===== config.mk =====
export PLATFORM = ihp-sg13g2
export DESIGN_NAME = mc_ctrl_hs
export DESIGN_NICKNAME = d
export VERILOG_FILES = /design/src/rtl/mc_ctrl_hs.sv
export SDC_FILE = /design/constraint.sdc
export NUM_CORES = 1
export LEC_CHECK = 0
export ABC_CLOCK_PERIOD_IN_PS = 4000
export BUFFER_PORTS_ARGS = -buffer_cell sg13g2_buf_2
export CAP_MARGIN = 10
export CELL_PAD_IN_SITES_DETAIL_PLACEMENT = 1
export CELL_PAD_IN_SITES_GLOBAL_PLACEMENT = 1
export CORE_ASPECT_RATIO = 1.2
export CORE_UTILIZATION = 42
export DETAILED_ROUTE_END_ITERATION = 10
export HOLD_SLACK_MARGIN = 0.05
export PLACE_DENSITY = 0.91
export SYNTH_ARGS = -nofsm -noshare
export SYNTH_HDL_FRONTEND = slang
export SYNTH_SLANG_ARGS = --single-unit
export TNS_END_PERCENT = 5

===== constraint.sdc =====
create_clock -name clk -period 4 [get_ports clk]
set_clock_uncertainty 0.2 [all_clocks]
set_input_delay 0.6 -clock clk [delete_from_list [all_inputs] [get_ports clk]]
set_output_delay 0.6 -clock clk [all_outputs]
set_load 0.02 [all_outputs]

===== src/rtl/mc_ctrl_hs.sv =====
// mc_ctrl_hs: multicycle MIPS control FSM with memory req/rdy handshake,
// wait timeout and illegal-op trap. Define MC_CTRL_MULDIV_EN for mul/div.
module mc_ctrl_hs #(
  parameter int ALUOP_W = 4,
  parameter int TMO_W   = 8
) (
  input  logic               clk,
  input  logic               rst,
  input  logic               Zero,
  input  logic [5:0]         Op,
  input  logic [5:0]         Funct,
  input  logic               mem_rdy,
  input  logic               md_done,
  output logic               mem_req,
  output logic               RegWrite,
  output logic               MemWrite,
  output logic               PCWrite,
  output logic               IRWrite,
  output logic               IorD,
  output logic               EXTOp,
  output logic [1:0]         ALUSrcA,
  output logic [1:0]         ALUSrcB,
  output logic [ALUOP_W-1:0] ALUOp,
  output logic [1:0]         PCSource,
  output logic [1:0]         GPRSel,
  output logic [1:0]         WDSel,
  output logic               md_start,
  output logic [1:0]         md_op,
  output logic               trap,
  output logic [1:0]         trap_cause,
  output logic [3:0]         state_o
);

  localparam logic [2:0] S_IF   = 3'd0;
  localparam logic [2:0] S_ID   = 3'd1;
  localparam logic [2:0] S_EXE  = 3'd2;
  localparam logic [2:0] S_MEM  = 3'd3;
  localparam logic [2:0] S_WB   = 3'd4;
  localparam logic [2:0] S_MDW  = 3'd5;
  localparam logic [2:0] S_TRAP = 3'd6;

  localparam logic [1:0] C_ILL  = 2'd1;
  localparam logic [1:0] C_IFT  = 2'd2;
  localparam logic [1:0] C_MEMT = 2'd3;

  localparam logic [3:0] A_ADD = 4'd1;
  localparam logic [3:0] A_SUB = 4'd2;

  // one stalled cycle short of all-ones: the step that reaches the limit
  localparam logic [TMO_W-1:0] TMO_LIM = {{(TMO_W-1){1'b1}}, 1'b0};
  localparam logic [TMO_W-1:0] ONE     = {{(TMO_W-1){1'b0}}, 1'b1};

  logic [2:0]       state_q, state_d;
  logic [TMO_W-1:0] cnt_q, cnt_d;
  logic [1:0]       cause_q, cause_d;
  logic [3:0]       alu_code;
  logic             stall, tmo;

  logic rtype;
  logic i_add, i_sub, i_and, i_or, i_nor, i_slt, i_sltu;
  logic i_sll, i_srl, i_sllv, i_srlv, i_jr, i_jalr;
  logic i_addi, i_andi, i_ori, i_slti, i_lui;
  logic i_lw, i_sw, i_beq, i_bne, i_j, i_jal;
  logic i_md, i_mfhi, i_mflo;
  logic r_alu, imm_alu, legal;

  assign rtype  = (Op == 6'h00);
  assign i_add  = rtype & (Funct[5:1] == 5'b10000);
  assign i_sub  = rtype & (Funct[5:1] == 5'b10001);
  assign i_and  = rtype & (Funct == 6'h24);
  assign i_or   = rtype & (Funct == 6'h25);
  assign i_nor  = rtype & (Funct == 6'h27);
  assign i_slt  = rtype & (Funct == 6'h2a);
  assign i_sltu = rtype & (Funct == 6'h2b);
  assign i_sll  = rtype & (Funct == 6'h00);
  assign i_srl  = rtype & (Funct == 6'h02);
  assign i_sllv = rtype & (Funct == 6'h04);
  assign i_srlv = rtype & (Funct == 6'h06);
  assign i_jr   = rtype & (Funct == 6'h08);
  assign i_jalr = rtype & (Funct == 6'h09);
  assign i_addi = (Op == 6'h08);
  assign i_slti = (Op == 6'h0a);
  assign i_andi = (Op == 6'h0c);
  assign i_ori  = (Op == 6'h0d);
  assign i_lui  = (Op == 6'h0f);
  assign i_lw   = (Op == 6'h23);
  assign i_sw   = (Op == 6'h2b);
  assign i_beq  = (Op == 6'h04);
  assign i_bne  = (Op == 6'h05);
  assign i_j    = (Op == 6'h02);
  assign i_jal  = (Op == 6'h03);

`ifdef MC_CTRL_MULDIV_EN
  assign i_md   = rtype & (Funct[5:2] == 4'b0110);
  assign i_mfhi = rtype & (Funct == 6'h10);
  assign i_mflo = rtype & (Funct == 6'h12);
`else
  logic unused_md;
  assign unused_md = md_done;
  assign i_md   = 1'b0;
  assign i_mfhi = 1'b0;
  assign i_mflo = 1'b0;
`endif

  assign r_alu = i_add | i_sub | i_and | i_or | i_nor | i_slt | i_sltu
               | i_sll | i_srl | i_sllv | i_srlv;
  assign imm_alu = i_addi | i_andi | i_ori | i_slti | i_lui;
  assign legal = r_alu | imm_alu | i_jr | i_jalr | i_lw | i_sw
               | i_beq | i_bne | i_j | i_jal | i_md | i_mfhi | i_mflo;

  assign stall = ((state_q == S_IF) | (state_q == S_MEM)) & ~mem_rdy;
  assign tmo   = stall & (cnt_q == TMO_LIM);

  assign trap       = (state_q == S_TRAP);
  assign trap_cause = trap ? cause_q : 2'd0;
  assign state_o    = {1'b0, state_q};

  // ALU operation code for the instruction held in IR
  always_comb begin
    alu_code = A_ADD;
    unique case (1'b1)
      i_sub:          alu_code = A_SUB;
      i_and | i_andi: alu_code = 4'd3;
      i_or  | i_ori:  alu_code = 4'd4;
      i_slt | i_slti: alu_code = 4'd5;
      i_sltu:         alu_code = 4'd6;
      i_sll:          alu_code = 4'd7;
      i_nor:          alu_code = 4'd8;
      i_lui:          alu_code = 4'd9;
      i_srl:          alu_code = 4'd13;
      i_sllv:         alu_code = 4'd14;
      i_srlv:         alu_code = 4'd15;
      default:        alu_code = A_ADD;
    endcase
  end

  // next state and per-state datapath controls
  always_comb begin
    state_d  = state_q;
    cause_d  = cause_q;
    mem_req  = 1'b0;
    RegWrite = 1'b0;
    MemWrite = 1'b0;
    PCWrite  = 1'b0;
    IRWrite  = 1'b0;
    IorD     = 1'b0;
    EXTOp    = 1'b1;
    ALUSrcA  = 2'd1;
    ALUSrcB  = 2'd0;
    ALUOp    = ALUOP_W'(A_ADD);
    PCSource = 2'd0;
    GPRSel   = 2'd0;
    WDSel    = 2'd0;
    md_start = 1'b0;
    md_op    = 2'd0;
    case (state_q)
      S_IF: begin
        mem_req = 1'b1;
        ALUSrcA = 2'd0;
        ALUSrcB = 2'd1;
        if (mem_rdy) begin
          PCWrite = 1'b1;
          IRWrite = 1'b1;
          state_d = S_ID;
        end else if (tmo) begin
          state_d = S_TRAP;
          cause_d = C_IFT;
        end
      end
      S_ID: begin
        if (i_j | i_jal | i_jr | i_jalr) begin
          PCWrite  = 1'b1;
          PCSource = (i_jr | i_jalr) ? 2'd3 : 2'd2;
          if (i_jal | i_jalr) begin
            RegWrite = 1'b1;
            WDSel    = 2'd2;
            GPRSel   = 2'd2;
          end
          state_d = S_IF;
        end else if (!legal) begin
          state_d = S_TRAP;
          cause_d = C_ILL;
        end else if (i_sll | i_srl) begin
          ALUSrcA = 2'd2;
          state_d = S_EXE;
        end else begin
          ALUSrcA = 2'd0;
          ALUSrcB = 2'd3;
          state_d = S_EXE;
        end
      end
      S_EXE: begin
        ALUOp = ALUOP_W'(alu_code);
        if (i_sll | i_srl) ALUSrcA = 2'd2;
        if (i_beq | i_bne) begin
          ALUOp    = ALUOP_W'(A_SUB);
          PCSource = 2'd1;
          PCWrite  = i_beq ? Zero : ~Zero;
          state_d  = S_IF;
        end else if (i_lw | i_sw) begin
          ALUSrcB = 2'd2;
          state_d = S_MEM;
        end else if (imm_alu) begin
          ALUSrcB = 2'd2;
          EXTOp   = ~(i_andi | i_ori);
          state_d = S_WB;
        end else if (i_md) begin
`ifdef MC_CTRL_MULDIV_EN
          md_start = 1'b1;
          md_op    = Funct[1:0];
          state_d  = S_MDW;
`endif
        end else begin
          state_d = S_WB;
        end
      end
      S_MEM: begin
        mem_req  = 1'b1;
        IorD     = 1'b1;
        MemWrite = i_sw;
        if (mem_rdy) begin
          state_d = i_sw ? S_IF : S_WB;
        end else if (tmo) begin
          state_d = S_TRAP;
          cause_d = C_MEMT;
        end
      end
      S_WB: begin
        RegWrite = 1'b1;
        if (i_lw) WDSel = 2'd1;
        if (i_mfhi | i_mflo) begin
          WDSel = 2'd3;
`ifdef MC_CTRL_MULDIV_EN
          md_op = {1'b0, i_mfhi};
`endif
        end
        GPRSel  = (i_lw | imm_alu) ? 2'd1 : 2'd0;
        state_d = S_IF;
      end
`ifdef MC_CTRL_MULDIV_EN
      S_MDW: begin
        if (md_done) state_d = S_IF;
      end
`endif
      S_TRAP: state_d = S_IF;
      default: state_d = S_IF;
    endcase
  end

  // wait counter: counts stalled cycles in place, saturating
  always_comb begin
    cnt_d = '0;
    if (stall && (state_d == state_q))
      cnt_d = (cnt_q == '1) ? cnt_q : cnt_q + ONE;
  end

  // state, wait counter and trap cause registers
  always_ff @(posedge clk or posedge rst) begin
    if (rst) begin
      state_q <= S_IF;
      cnt_q   <= '0;
      cause_q <= 2'd0;
    end else begin
      state_q <= state_d;
      cnt_q   <= cnt_d;
      cause_q <= cause_d;
    end
  end

endmodule


==> qor.csv, run 1 <==
metric;value;unit
powerDensity;165;mW/mm^2
critPathKind;primary input to output pin;
grt_overflow;0;
routed_wl;6260;um
die-height;120;um
instances_no_fill;264;
timing.critical_path.slowest_stage_cell;nor3_2;
drt-vias-per-instance;6.07;
p_leak;161;nW
power.share.clock;11.4;%
drcViolationCount;0;
synth.distinct_cells;33;
yosysSeqAreaShare;25.3;%
port_buffers;42;
endpoint_kind;output pin;
worst_slew_pin_slew;0.271;ns
fin_crit_sh;62.8;%
die_x;106;um
crit_chain;buf_2, buf_1, or2_1, nor3_2, nand2_2, or2_1, nor3_1, buf_2;
outcome;complete, no violations;
drv_fanout;0;
arrival;1.71;ns
avgSynthCellArea;11.6;sq um
fin_crit;2.51;ns
grt_pass1_wl;9960;um
final_core_util;50.5;%
r2r_start;state_q[1];
layout_common_cells;buf_2 (42), nor2_1 (23), a21oi_1 (18), nand2_1 (17), o21ai_1 (15);
core;0.00583;sq mm
area_growth;16.9;%
hp-class;register to register;
cp_slowest_stage_delay;0.18;ns
hp-start;cause_q[1];
root_buffer;buf_4;
cts_buffers;3;
crit_path_start_kind;primary input;
seq_power_share;44.4;%
drive_gt1_share;19.3;%
dr_total_vias;1602;
p_sw_share;35.9;%
crit_start;Op[0];
maxCapViolations;0;
detailedPlace.worstSlack;1.48;ns
synth-seq-cells;13;
grt_antenna_before_repair;0;
grt_setup_unrepaired;false;
relSlewSlack;89.2;%
post_cts_resized;0;
syn_inst;217;
max_clock_freq;398;MHz
p_switching;174;uW
dp_hpwl;5290;um
nNetsFinal;282;
die-area;0.0127;sq mm
clock_latency;0.17;ns
cp.required;3.20;ns
numClockSinks;13;
cp_max_fo;8;
tns;0;ns
postCtsSetupRepairBufs;0;
clock_path_buffers;2;
diodes;0;
grt_max_degree;9;
dpl.cell_count;260;
hold_viol;0;
wl_per_cell;23.7;um
whs;0.106;ns
tap_cells;0;
layout_commonest_cell;buf_2;
setup_viol;0;
grt_util_all_layers;6.93;%
synth_area;0.00252;sq mm
ctsHtreeMaxLevel;1;
grt_pass1_vias;1611;
drt_iter0_drc;75;
ios;48;
fp-row-count;22;
setup_ws;1.49;ns
start_util;43.2;%
path_clk_slew;0.05;ns
peakVddDrop;0.492;mV
ctsHoldBuffers;0;
drtAntennaViolNets;0;
slew_violations;0;
p_comb_share;44.2;%
ys.flop_type;dfrbpq_1;
yosysWarnings;1;
p_int;311;uW
gp_congestion;0.492;
dr.pass1.iters;4;
cts_tree;done;
[kinds of logic after synthesis]
group           synth area share, %
simple gates                   44.2
compound gates                 17.6
buf+inv                        7.13
flops                          25.3
xor+xnor                       4.04
mux                            1.44
other cells                   0.288
[power groups by stage]
| stage | Clock, mW | Sequential [mW] | Combinational, mW |
|---|---|---|---|
| floorplan | 0 | 0.219 | 0.139 |
| global placement | 0 | 0.216 | 0.210 |
| detailed placement | 0 | 0.217 | 0.214 |
| CTS | 0.0565 | 0.216 | 0.216 |
| global route | 0.0609 | 0.218 | 0.235 |
| finish | 0.0553 | 0.216 | 0.215 |
[critical path: cells and delay by family]
family / cells / cell delay [ns]
AND/OR/NAND/NOR: 5 / 0.74
buffers and inverters: 3 / 0.38
[through the flow]
step	total power [mW]	area, sq um
global placement	0.427	2890
CTS	0.488	2940
global route	0.514	2940
floorplan	0.357	2540
finish	0.486	2940
detailed placement	0.431	2890
[path summary, 6_finish.rpt]
kind	to	slack, ns	cells after the start
max in group asynchronous	cnt_q[7]	2.75	3
min in group asynchronous	cnt_q[2]	0.54	2
setup / recovery	ALUSrcA[1]	1.49	8
hold / removal	cause_q[1]	0.11	2
setup reg to reg	cause_q[0]	2.43	7
hold reg to reg	cause_q[1]	0.11	2
[cell usage after synthesis, types with 2 or more instances]
cell type  count  share of area (%)
nor2_1        23                6.6
a21oi_1       18                6.5
nand2_1       17                4.9
o21ai_1       15                5.4
dfrbpq_1      13                 25
nand2b_1      13                4.7
inv_1         12                2.6
nand3_1       11                4.0
nor3_1        11                4.0
and2_1        10                3.6
buf_1         10                2.9
or2_1         10                3.6
a22oi_1        7                3.0
nor2b_1        7                2.5
nand3b_1       4                2.0
nand4_1        4                1.7
nor4_1         4                1.7
xor2_1         4                2.3
buf_2          3                1.1
xnor2_1        3                1.7
a21o_1         2                1.0
a21oi_2        2                1.2
mux2_1         2                1.4
nor3_2         2                1.3
or3_1          2                1.0
[metal layers]
layer / GRT usage, % / routed length (um) / vias up
Metal5: 0 / 0 / -
Metal4: 0 / 96 / 0
Metal3: 9.14 / 2410 / 21
Metal2: 20.0 / 3760 / 742
Metal1: - / - / 839
[state kept, by name, indices dropped and copies added (netlist names)]
register	flops
cause_q	2
cnt_q	8
state_q	3
[area by class of cell]
| class | instances | area [sq um] |
|---|---|---|
| repair buffers | 54 | 468 |
| fillers | 478 | 2880 |
| multi-input cells | 177 | 1690 |
| flip-flops and latches | 13 | 637 |
| clock buffers | 3 | 43.5 |
| clock inverters | 1 | 5.44 |
| tie cells | 4 | 29.0 |
| inverters | 12 | 65.3 |
(Power assumes the default switching activity.)
==> run 2: changes to the inputs <==
--- a/config.mk
+++ b/config.mk
@@ -5,16 +5,17 @@
 export SDC_FILE = /design/constraint.sdc
 export NUM_CORES = 1
 export LEC_CHECK = 0
-export ABC_CLOCK_PERIOD_IN_PS = 4000
+export ABC_AREA = 1
+export ABC_CLOCK_PERIOD_IN_PS = 2300
 export BUFFER_PORTS_ARGS = -buffer_cell sg13g2_buf_2
 export CAP_MARGIN = 10
 export CELL_PAD_IN_SITES_DETAIL_PLACEMENT = 1
 export CELL_PAD_IN_SITES_GLOBAL_PLACEMENT = 1
 export CORE_ASPECT_RATIO = 1.2
-export CORE_UTILIZATION = 42
+export CORE_UTILIZATION = 35
 export DETAILED_ROUTE_END_ITERATION = 10
 export HOLD_SLACK_MARGIN = 0.05
-export PLACE_DENSITY = 0.91
+export PLACE_DENSITY = 0.82
 export SYNTH_ARGS = -nofsm -noshare
 export SYNTH_HDL_FRONTEND = slang
 export SYNTH_SLANG_ARGS = --single-unit
==> constraint.sdc (replaced) <==
create_clock -name clk -period 2.3 [get_ports clk]
set_clock_uncertainty 0.2 [all_clocks]
set_input_delay 0.345 -clock clk [delete_from_list [all_inputs] [get_ports clk]]
set_output_delay 0.345 -clock clk [all_outputs]
set_load 0.02 [all_outputs]
==> run 2 against run 1 <==
Core utilization fell by 7.0 points. Global-route usage down 0.72 points. Wire length fell by 1.4%. Setup slack worse by 1.3 ns. Critical path depth stayed put. Largest power group is now combinational cells. Final area down 2.0%. Synthesized area fell by 1.7%. Hold slack lost 0.014 ns. Cell count grew 1.5%.
==> qor.csv, run 2 <==
metric;value;unit;change
nNetsFinal;286;;+1.4%
hold_viol;0;;unchanged
dr_total_vias;1515;;-5.4%
clock_latency;0.17;ns;about the same
core;0.00664;sq mm;+14%
path_clk_slew;0.05;ns;about the same
die-area;0.0142;sq mm;+12%
cp_slowest_stage_delay;0.60;ns;+0.42 ns
area_growth;16.5;%;
synth_compound_area_share;7.99;%;-9.7 points
grt_antenna_before_repair;0;;unchanged
synth-seq-cells;13;;unchanged
place_area;0.00283;sq mm;-2.1%
yosysMostFrequentCell;nor2_1;;
slew_violations;0;;unchanged
hp-start;cause_q[1];;
port_buffers;42;;unchanged
synth.distinct_cells;28;;-15%
design_area;0.00288;sq mm;-2.0%
synth_area;0.00247;sq mm;-1.7%
crit_path_start_kind;register;;
powerDensity;325;mW/mm^2;+97%
yosysSeqAreaShare;25.7;%;+0.44 points
timing.critical_path.slowest_stage_cell;nand4_1;;
avgSynthCellArea;11.1;sq um;-4.4%
crit_chain;inv_1, nor3_2, inv_2, nor2_1, nor2_1, a21oi_1, nand4_1, nor3_2;;
reg2reg_to;cnt_q[6];;
cp_max_fo;8;;unchanged
ctsHtreeMaxLevel;1;;unchanged
drt-vias-per-instance;5.65;;-6.8%
fp-row-count;23;;+4.5%
grt_pass1_wl;10100;um;+1.6%
diodes;0;;unchanged
tap_cells;0;;unchanged
wl_per_cell;23.0;um;-2.9%
relSlewSlack;71.8;%;-17 points
drt_iter0_drc;51;;-32%
yosys.area.top_type;dfrbpq_1;;
ios;48;;unchanged
layout_commonest_cell;buf_2;;
r2r_start;state_q[1];;
layout_common_cells;buf_2 (42), nor2_1 (39), inv_1 (29), nand2_1 (29), nand3_1 (18);;
drtAntennaViolNets;0;;unchanged
drive_gt1_share;28.0;%;+8.7 points
grt_pass1_vias;1630;;+1.2%
synth_comb_area_leader;simple AND/OR/NAND/NOR gates;;
yosysWarnings;1;;unchanged
routed_wl;6170;um;-1.4%
worst_slew_pin_slew;0.707;ns;+0.436 ns
tns;0;ns;unchanged
outcome;complete, no violations;;
p_leak;215;nW;+34%
regMostFlops;cnt_q;;
die_x;112;um;+5.7%
gp_congestion;0.515;;+4.6%
grt_max_degree;9;;unchanged
synth_area_leaders;dfrbpq_1 (26%), nor2_1 (11%), nand2_1 (8.5%);;
grt_overflow;0;;unchanged
setup_viol;0;;unchanged
cp.required;2.12;ns;-1.08 ns
dr.pass1.iters;4;;unchanged
die-height;127;um;+6.1%
muxShareOfSynthArea;0;%;-1.4 points
start_util;37.3;%;-5.9 points
endpoint_kind;register;;
arrival;1.89;ns;+0.18 ns
post_cts_resized;0;;unchanged
cts_tree;done;;
ctsHoldBuffers;0;;unchanged
ff2ff_path_depth;8;;+1
largest_registers;cnt_q x8, state_q x3, cause_q x2;;
fin_crit;2.07;ns;
syn_inst;223;;+2.8%
drv_fanout;0;;unchanged
r2r_slack;0.23;ns;-2.20 ns
clock_path_buffers;2;;unchanged
numClockSinks;13;;unchanged
synth-simple-area-share;54.4;%;+10 points
fin_crit_sh;90.2;%;
yosys-top-cells-count;nor2_1 (39), nand2_1 (29), inv_1 (28), nand3_1 (18), dfrbpq_1 (13);;
grt_util_all_layers;6.21;%;-0.72 points
grt_setup_unrepaired;false;;
synth-xor-area-share;1.76;%;-2.3 points
min_to;cause_q[1];;
hp-class;register to register;;
whs_path_depth;2;;unchanged
peakVddDrop;0.842;mV;+71%
max_clock_freq;482;MHz;
ys.flop_type;dfrbpq_1;;
dp_hpwl;5310;um;+0.42%
cts_buffers;3;;unchanged
maxCapViolations;0;;unchanged
drcViolationCount;0;;unchanged
postCtsSetupRepairBufs;0;;unchanged
largest_reg_flops;8;;unchanged
yosys.area.top_type_share;25.7;%;+0.44 points
critPathKind;register to register;;
root_buffer;buf_4;;
==> run 2: stage by stage <==
step,utilization [%],std cells,setup slack [ns],hold WS (ns),power [mW]
global placement,42.7,264,0.171,0.0811,0.833
finish,43.5,268,0.226,0.0920,0.937
detailed placement,42.7,264,0.105,0.0775,0.847
floorplan,-,226,0.517,0.0648,0.699
global route,43.5,268,0.00344,0.116,1.00
CTS,43.5,268,0.232,0.0912,0.941
==> run 2: worst max-delay path by stage <==
stage                          start    endpoint  slack [ns]  depth (start not counted)
after floorplan                Op[4]  ALUSrcA[0]        0.52                          9
after global placement         Op[4]    cnt_q[3]        0.17                         10
after detailed placement       Op[4]    cnt_q[6]        0.11                         10
after CTS                      Op[4]  ALUSrcB[1]        0.23                         13
after global routing      state_q[1]    cnt_q[6]       0.003                          8
final                     state_q[1]    cnt_q[6]        0.23                          8
==> run 2: layer usage <==
| layer | GRT usage [%] | vias to the layer above | routed length, um |
|---|---|---|---|
| Metal5 | 0 | - | 0 |
| Metal4 | 0 | 0 | 23 |
| Metal3 | 9.01 | 12 | 2540 |
| Metal2 | 16.8 | 693 | 3610 |
| Metal1 | - | 810 | - |
==> run 2: where the power goes <==
group          total [mW]  internal, mW  switching, mW
Sequential          0.407         0.367         0.0404
Clock              0.0962        0.0494         0.0466
Combinational       0.434         0.144          0.289
Total               0.937         0.561          0.377
==> run 2: cell type report <==
class	count	area, sq um
multi-input cells	171	1590
inverters	31	178
fillers	538	3750
tie cells	4	29.0
clock inverters	1	5.44
flip-flops and latches	13	637
clock buffers	3	43.5
repair buffers	45	403
==> run 2: critical path, delay by kind of cell (launching register included) <==
family                 cells  cell delay [ns]
AOI/OAI and AO/OA          1             0.08
DFF                        1             0.27
buffers and inverters      2             0.24
and+or+nand+nor            5             1.14
==> run 2: cell families after synthesis <==
group | count (synthesis)
other | 1
buffers and inverters | 38
AOI/OAI and AO/OA | 20
and+or+nand+nor | 148
DFF | 13
xor gates and xnor gates | 3
==> run 3: changes to the inputs <==
--- a/config.mk
+++ b/config.mk
@@ -6,16 +6,16 @@
 export NUM_CORES = 1
 export LEC_CHECK = 0
 export ABC_AREA = 1
-export ABC_CLOCK_PERIOD_IN_PS = 2300
+export ABC_CLOCK_PERIOD_IN_PS = 2500
 export BUFFER_PORTS_ARGS = -buffer_cell sg13g2_buf_2
 export CAP_MARGIN = 10
 export CELL_PAD_IN_SITES_DETAIL_PLACEMENT = 1
 export CELL_PAD_IN_SITES_GLOBAL_PLACEMENT = 1
 export CORE_ASPECT_RATIO = 1.2
-export CORE_UTILIZATION = 35
+export CORE_UTILIZATION = 41
 export DETAILED_ROUTE_END_ITERATION = 10
 export HOLD_SLACK_MARGIN = 0.05
-export PLACE_DENSITY = 0.82
+export PLACE_DENSITY = 0.91
 export SYNTH_ARGS = -nofsm -noshare
 export SYNTH_HDL_FRONTEND = slang
 export SYNTH_SLANG_ARGS = --single-unit
==> constraint.sdc (replaced) <==
create_clock -name clk -period 2.5 [get_ports clk]
set_clock_uncertainty 0.2 [all_clocks]
set_input_delay 0.375 -clock clk [delete_from_list [all_inputs] [get_ports clk]]
set_output_delay 0.375 -clock clk [all_outputs]
set_load 0.02 [all_outputs]
==> run 3 against run 2 <==
Sequential power decreased by 8.1%. Final area is 0.50% lower. Sequential share of layout area rose by 0.11 points. Sequential cell count unchanged. Hold slack gained 0.0075 ns. Via count decreased by 0.86%. Core utilization rose by 5.4 points. Non-clock buffer count down 2. Critical path depth up 5. First-iteration DRC count increased by 33%. Power decreased by 9.1%. Register-to-register slack better by 0.23 ns. Critical endpoint is now ALUSrcB[1].
==> qor.csv, run 3 (synthesis gave the netlist of run 2 again) <==
metric;value;unit;change
p_leak;166;nW;-23%
p_sw_share;39.5;%;-0.69 points
clock_latency;0.17;ns;about the same
whs_path_depth;2;;unchanged
diodes;0;;unchanged
drt_iter0_drc;68;;+33%
r2r_start;state_q[0];;
grt_antenna_before_repair;0;;unchanged
detailedPlace.worstSlack;0.320;ns;+0.215 ns
r2r_slack;0.46;ns;+0.23 ns
design_area;0.00287;sq mm;-0.50%
ctsHtreeMaxLevel;1;;unchanged
die_x;106;um;-5.2%
port_buffers;42;;unchanged
ctsHoldBuffers;0;;unchanged
die-height;120;um;-5.5%
die-area;0.0127;sq mm;-10%
post_cts_resized;0;;unchanged
dr.pass1.iters;4;;unchanged
drtAntennaViolNets;0;;unchanged
worst_slew_pin_slew;0.634;ns;-0.0729 ns
cp_common_cell;nor2_2;;
root_buffer;buf_4;;
seq_power_share;43.9;%;+0.4 points
endpoint_kind;output pin;;
dr_total_vias;1502;;-0.86%
reg2reg_to;cnt_q[4];;
largest_reg_flops;8;;unchanged
layout_common_cells;buf_2 (42), nor2_1 (39), inv_1 (29), nand2_1 (29), nand3_1 (18);;
ios;48;;unchanged
outcome;complete, no violations;;
drv_fanout;0;;unchanged
grt_pass1_vias;1551;;-4.8%
grt_overflow;0;;unchanged
crit_family;simple AND/OR/NAND/NOR gates;;
timing.critical_path.slowest_stage_cell;nand3_1;;
p_int;515;uW;-8.0%
wl_per_cell;22.3;um;-3.0%
fin_crit_sh;84.8;%;
area_growth;15.9;%;
setup_ws;0.380;ns;+0.154 ns
critPathBufInv;2;;unchanged
grt_pass1_wl;9470;um;-6.5%
slew_violations;0;;unchanged
relSlewSlack;74.7;%;+2.9 points
routed_wl;5940;um;-3.7%
critPathKind;primary input to output pin;;
dp_hpwl;5130;um;-3.4%
drt-vias-per-instance;5.65;;-0.11%
place_area;0.00282;sq mm;-0.51%
path_clk_slew;0.05;ns;about the same
nNetsFinal;284;;-0.70%
maxCapViolations;0;;unchanged
wl_metal3;2210;um;-13%
power.share.clock;10.1;%;-0.2 points
cts_tree;done;;
largest_registers;cnt_q x8, state_q x3, cause_q x2;;
start_util;42.2;%;+4.9 points
drive_gt1_share;28.2;%;+0.21 points
min_to;cause_q[1];;
tns;0;ns;unchanged
hold_viol;0;;unchanged
setup_viol;0;;unchanged
p_switching;336;uW;-11%
numClockSinks;13;;unchanged
p_total;852;uW;-9.1%
hp-start;cause_q[1];;
regMostFlops;cnt_q;;
arrival;1.55;ns;-0.34 ns
fin_crit;2.12;ns;
cp_slowest_stage_delay;0.13;ns;-0.47 ns
peakVddDrop;1.15;mV;+37%
cts_buffers;3;;unchanged
cp_max_fo;3;;-5
grt_setup_unrepaired;false;;
drcViolationCount;0;;unchanged
p_comb_share;46.0;%;-0.3 points
ff2ff_path_depth;8;;unchanged
powerDensity;297;mW/mm^2;-8.6%
tap_cells;0;;unchanged
grt_max_degree;9;;unchanged
crit_start;Op[4];;
wl_metal4;81;um;+250%
max_clock_freq;472;MHz;
drt-metal2-wl;3650;um;+1.1%
crit_chain;buf_2, nor2_2, nand3_1, nor2_2, nand2_2, nor2_2, nand3_1, nand2_1, nor2_1, a21oi_1, nand2_1, o21ai_1, buf_2;;
layout_commonest_cell;buf_2;;
core;0.00587;sq mm;-12%
hp-class;register to register;;
grt_util_all_layers;6.43;%;+0.22 points
crit_path_start_kind;primary input;;
gp_congestion;0.491;;-4.7%
fp-row-count;22;;-4.3%
clock_path_buffers;2;;unchanged
cp.required;1.92;ns;-0.20 ns
postCtsSetupRepairBufs;0;;unchanged
fillers;489;;-9.1%
## run 3: area by class of cell
cell class	count	area (sq um)	area share (%)
Clock inverter	1	5.44	0.190
Clock buffer	3	43.5	1.52
Inverter	31	178	6.20
Multi-Input combinational cell	171	1590	55.3
Tie cell	4	29.0	1.01
Timing Repair Buffer	43	388	13.5
Sequential cell	13	637	22.2
## run 3: metrics by stage
| step | hold WS, ns | utilization, % | std cells |
|---|---|---|---|
| floorplan | 0.0648 | - | 226 |
| global placement | 0.0847 | 48.1 | 262 |
| detailed placement | 0.0871 | 48.1 | 262 |
| CTS | 0.102 | 48.9 | 266 |
| global route | 0.119 | 48.9 | 266 |
| finish | 0.0995 | 48.9 | 266 |
## run 3: worst max path at each step
stage                     slack [ns]  cells after the start         end
final                           0.38                     13  ALUSrcB[1]
after global routing            0.24                     13  ALUSrcB[1]
after CTS                       0.38                     13  ALUSrcB[1]
after detailed placement        0.32                     10    cnt_q[5]
after global placement          0.36                     10    cnt_q[4]
after floorplan                 0.66                      9  ALUSrcA[0]
## run 3: tightest hold or removal path: stages (launching register included)
cell      delay [ns]
dfrbpq_1        0.19
nand2_1         0.04
nand2_1         0.04
## run 3: power by group through the flow
stage	sequential (mW)	clock [mW]	combinational, mW
after floorplan	0.379	0	0.263
after global placement	0.377	0	0.386
after detailed placement	0.377	0	0.394
after CTS	0.374	0.0886	0.396
after global routing	0.379	0.0939	0.433
final	0.374	0.0859	0.392
## run 3: layer usage
metal	share of wire [%]	GRT usage [%]
Metal4	1.4	0
Metal3	37	8.49
Metal5	0	0
Metal2	61	18.5
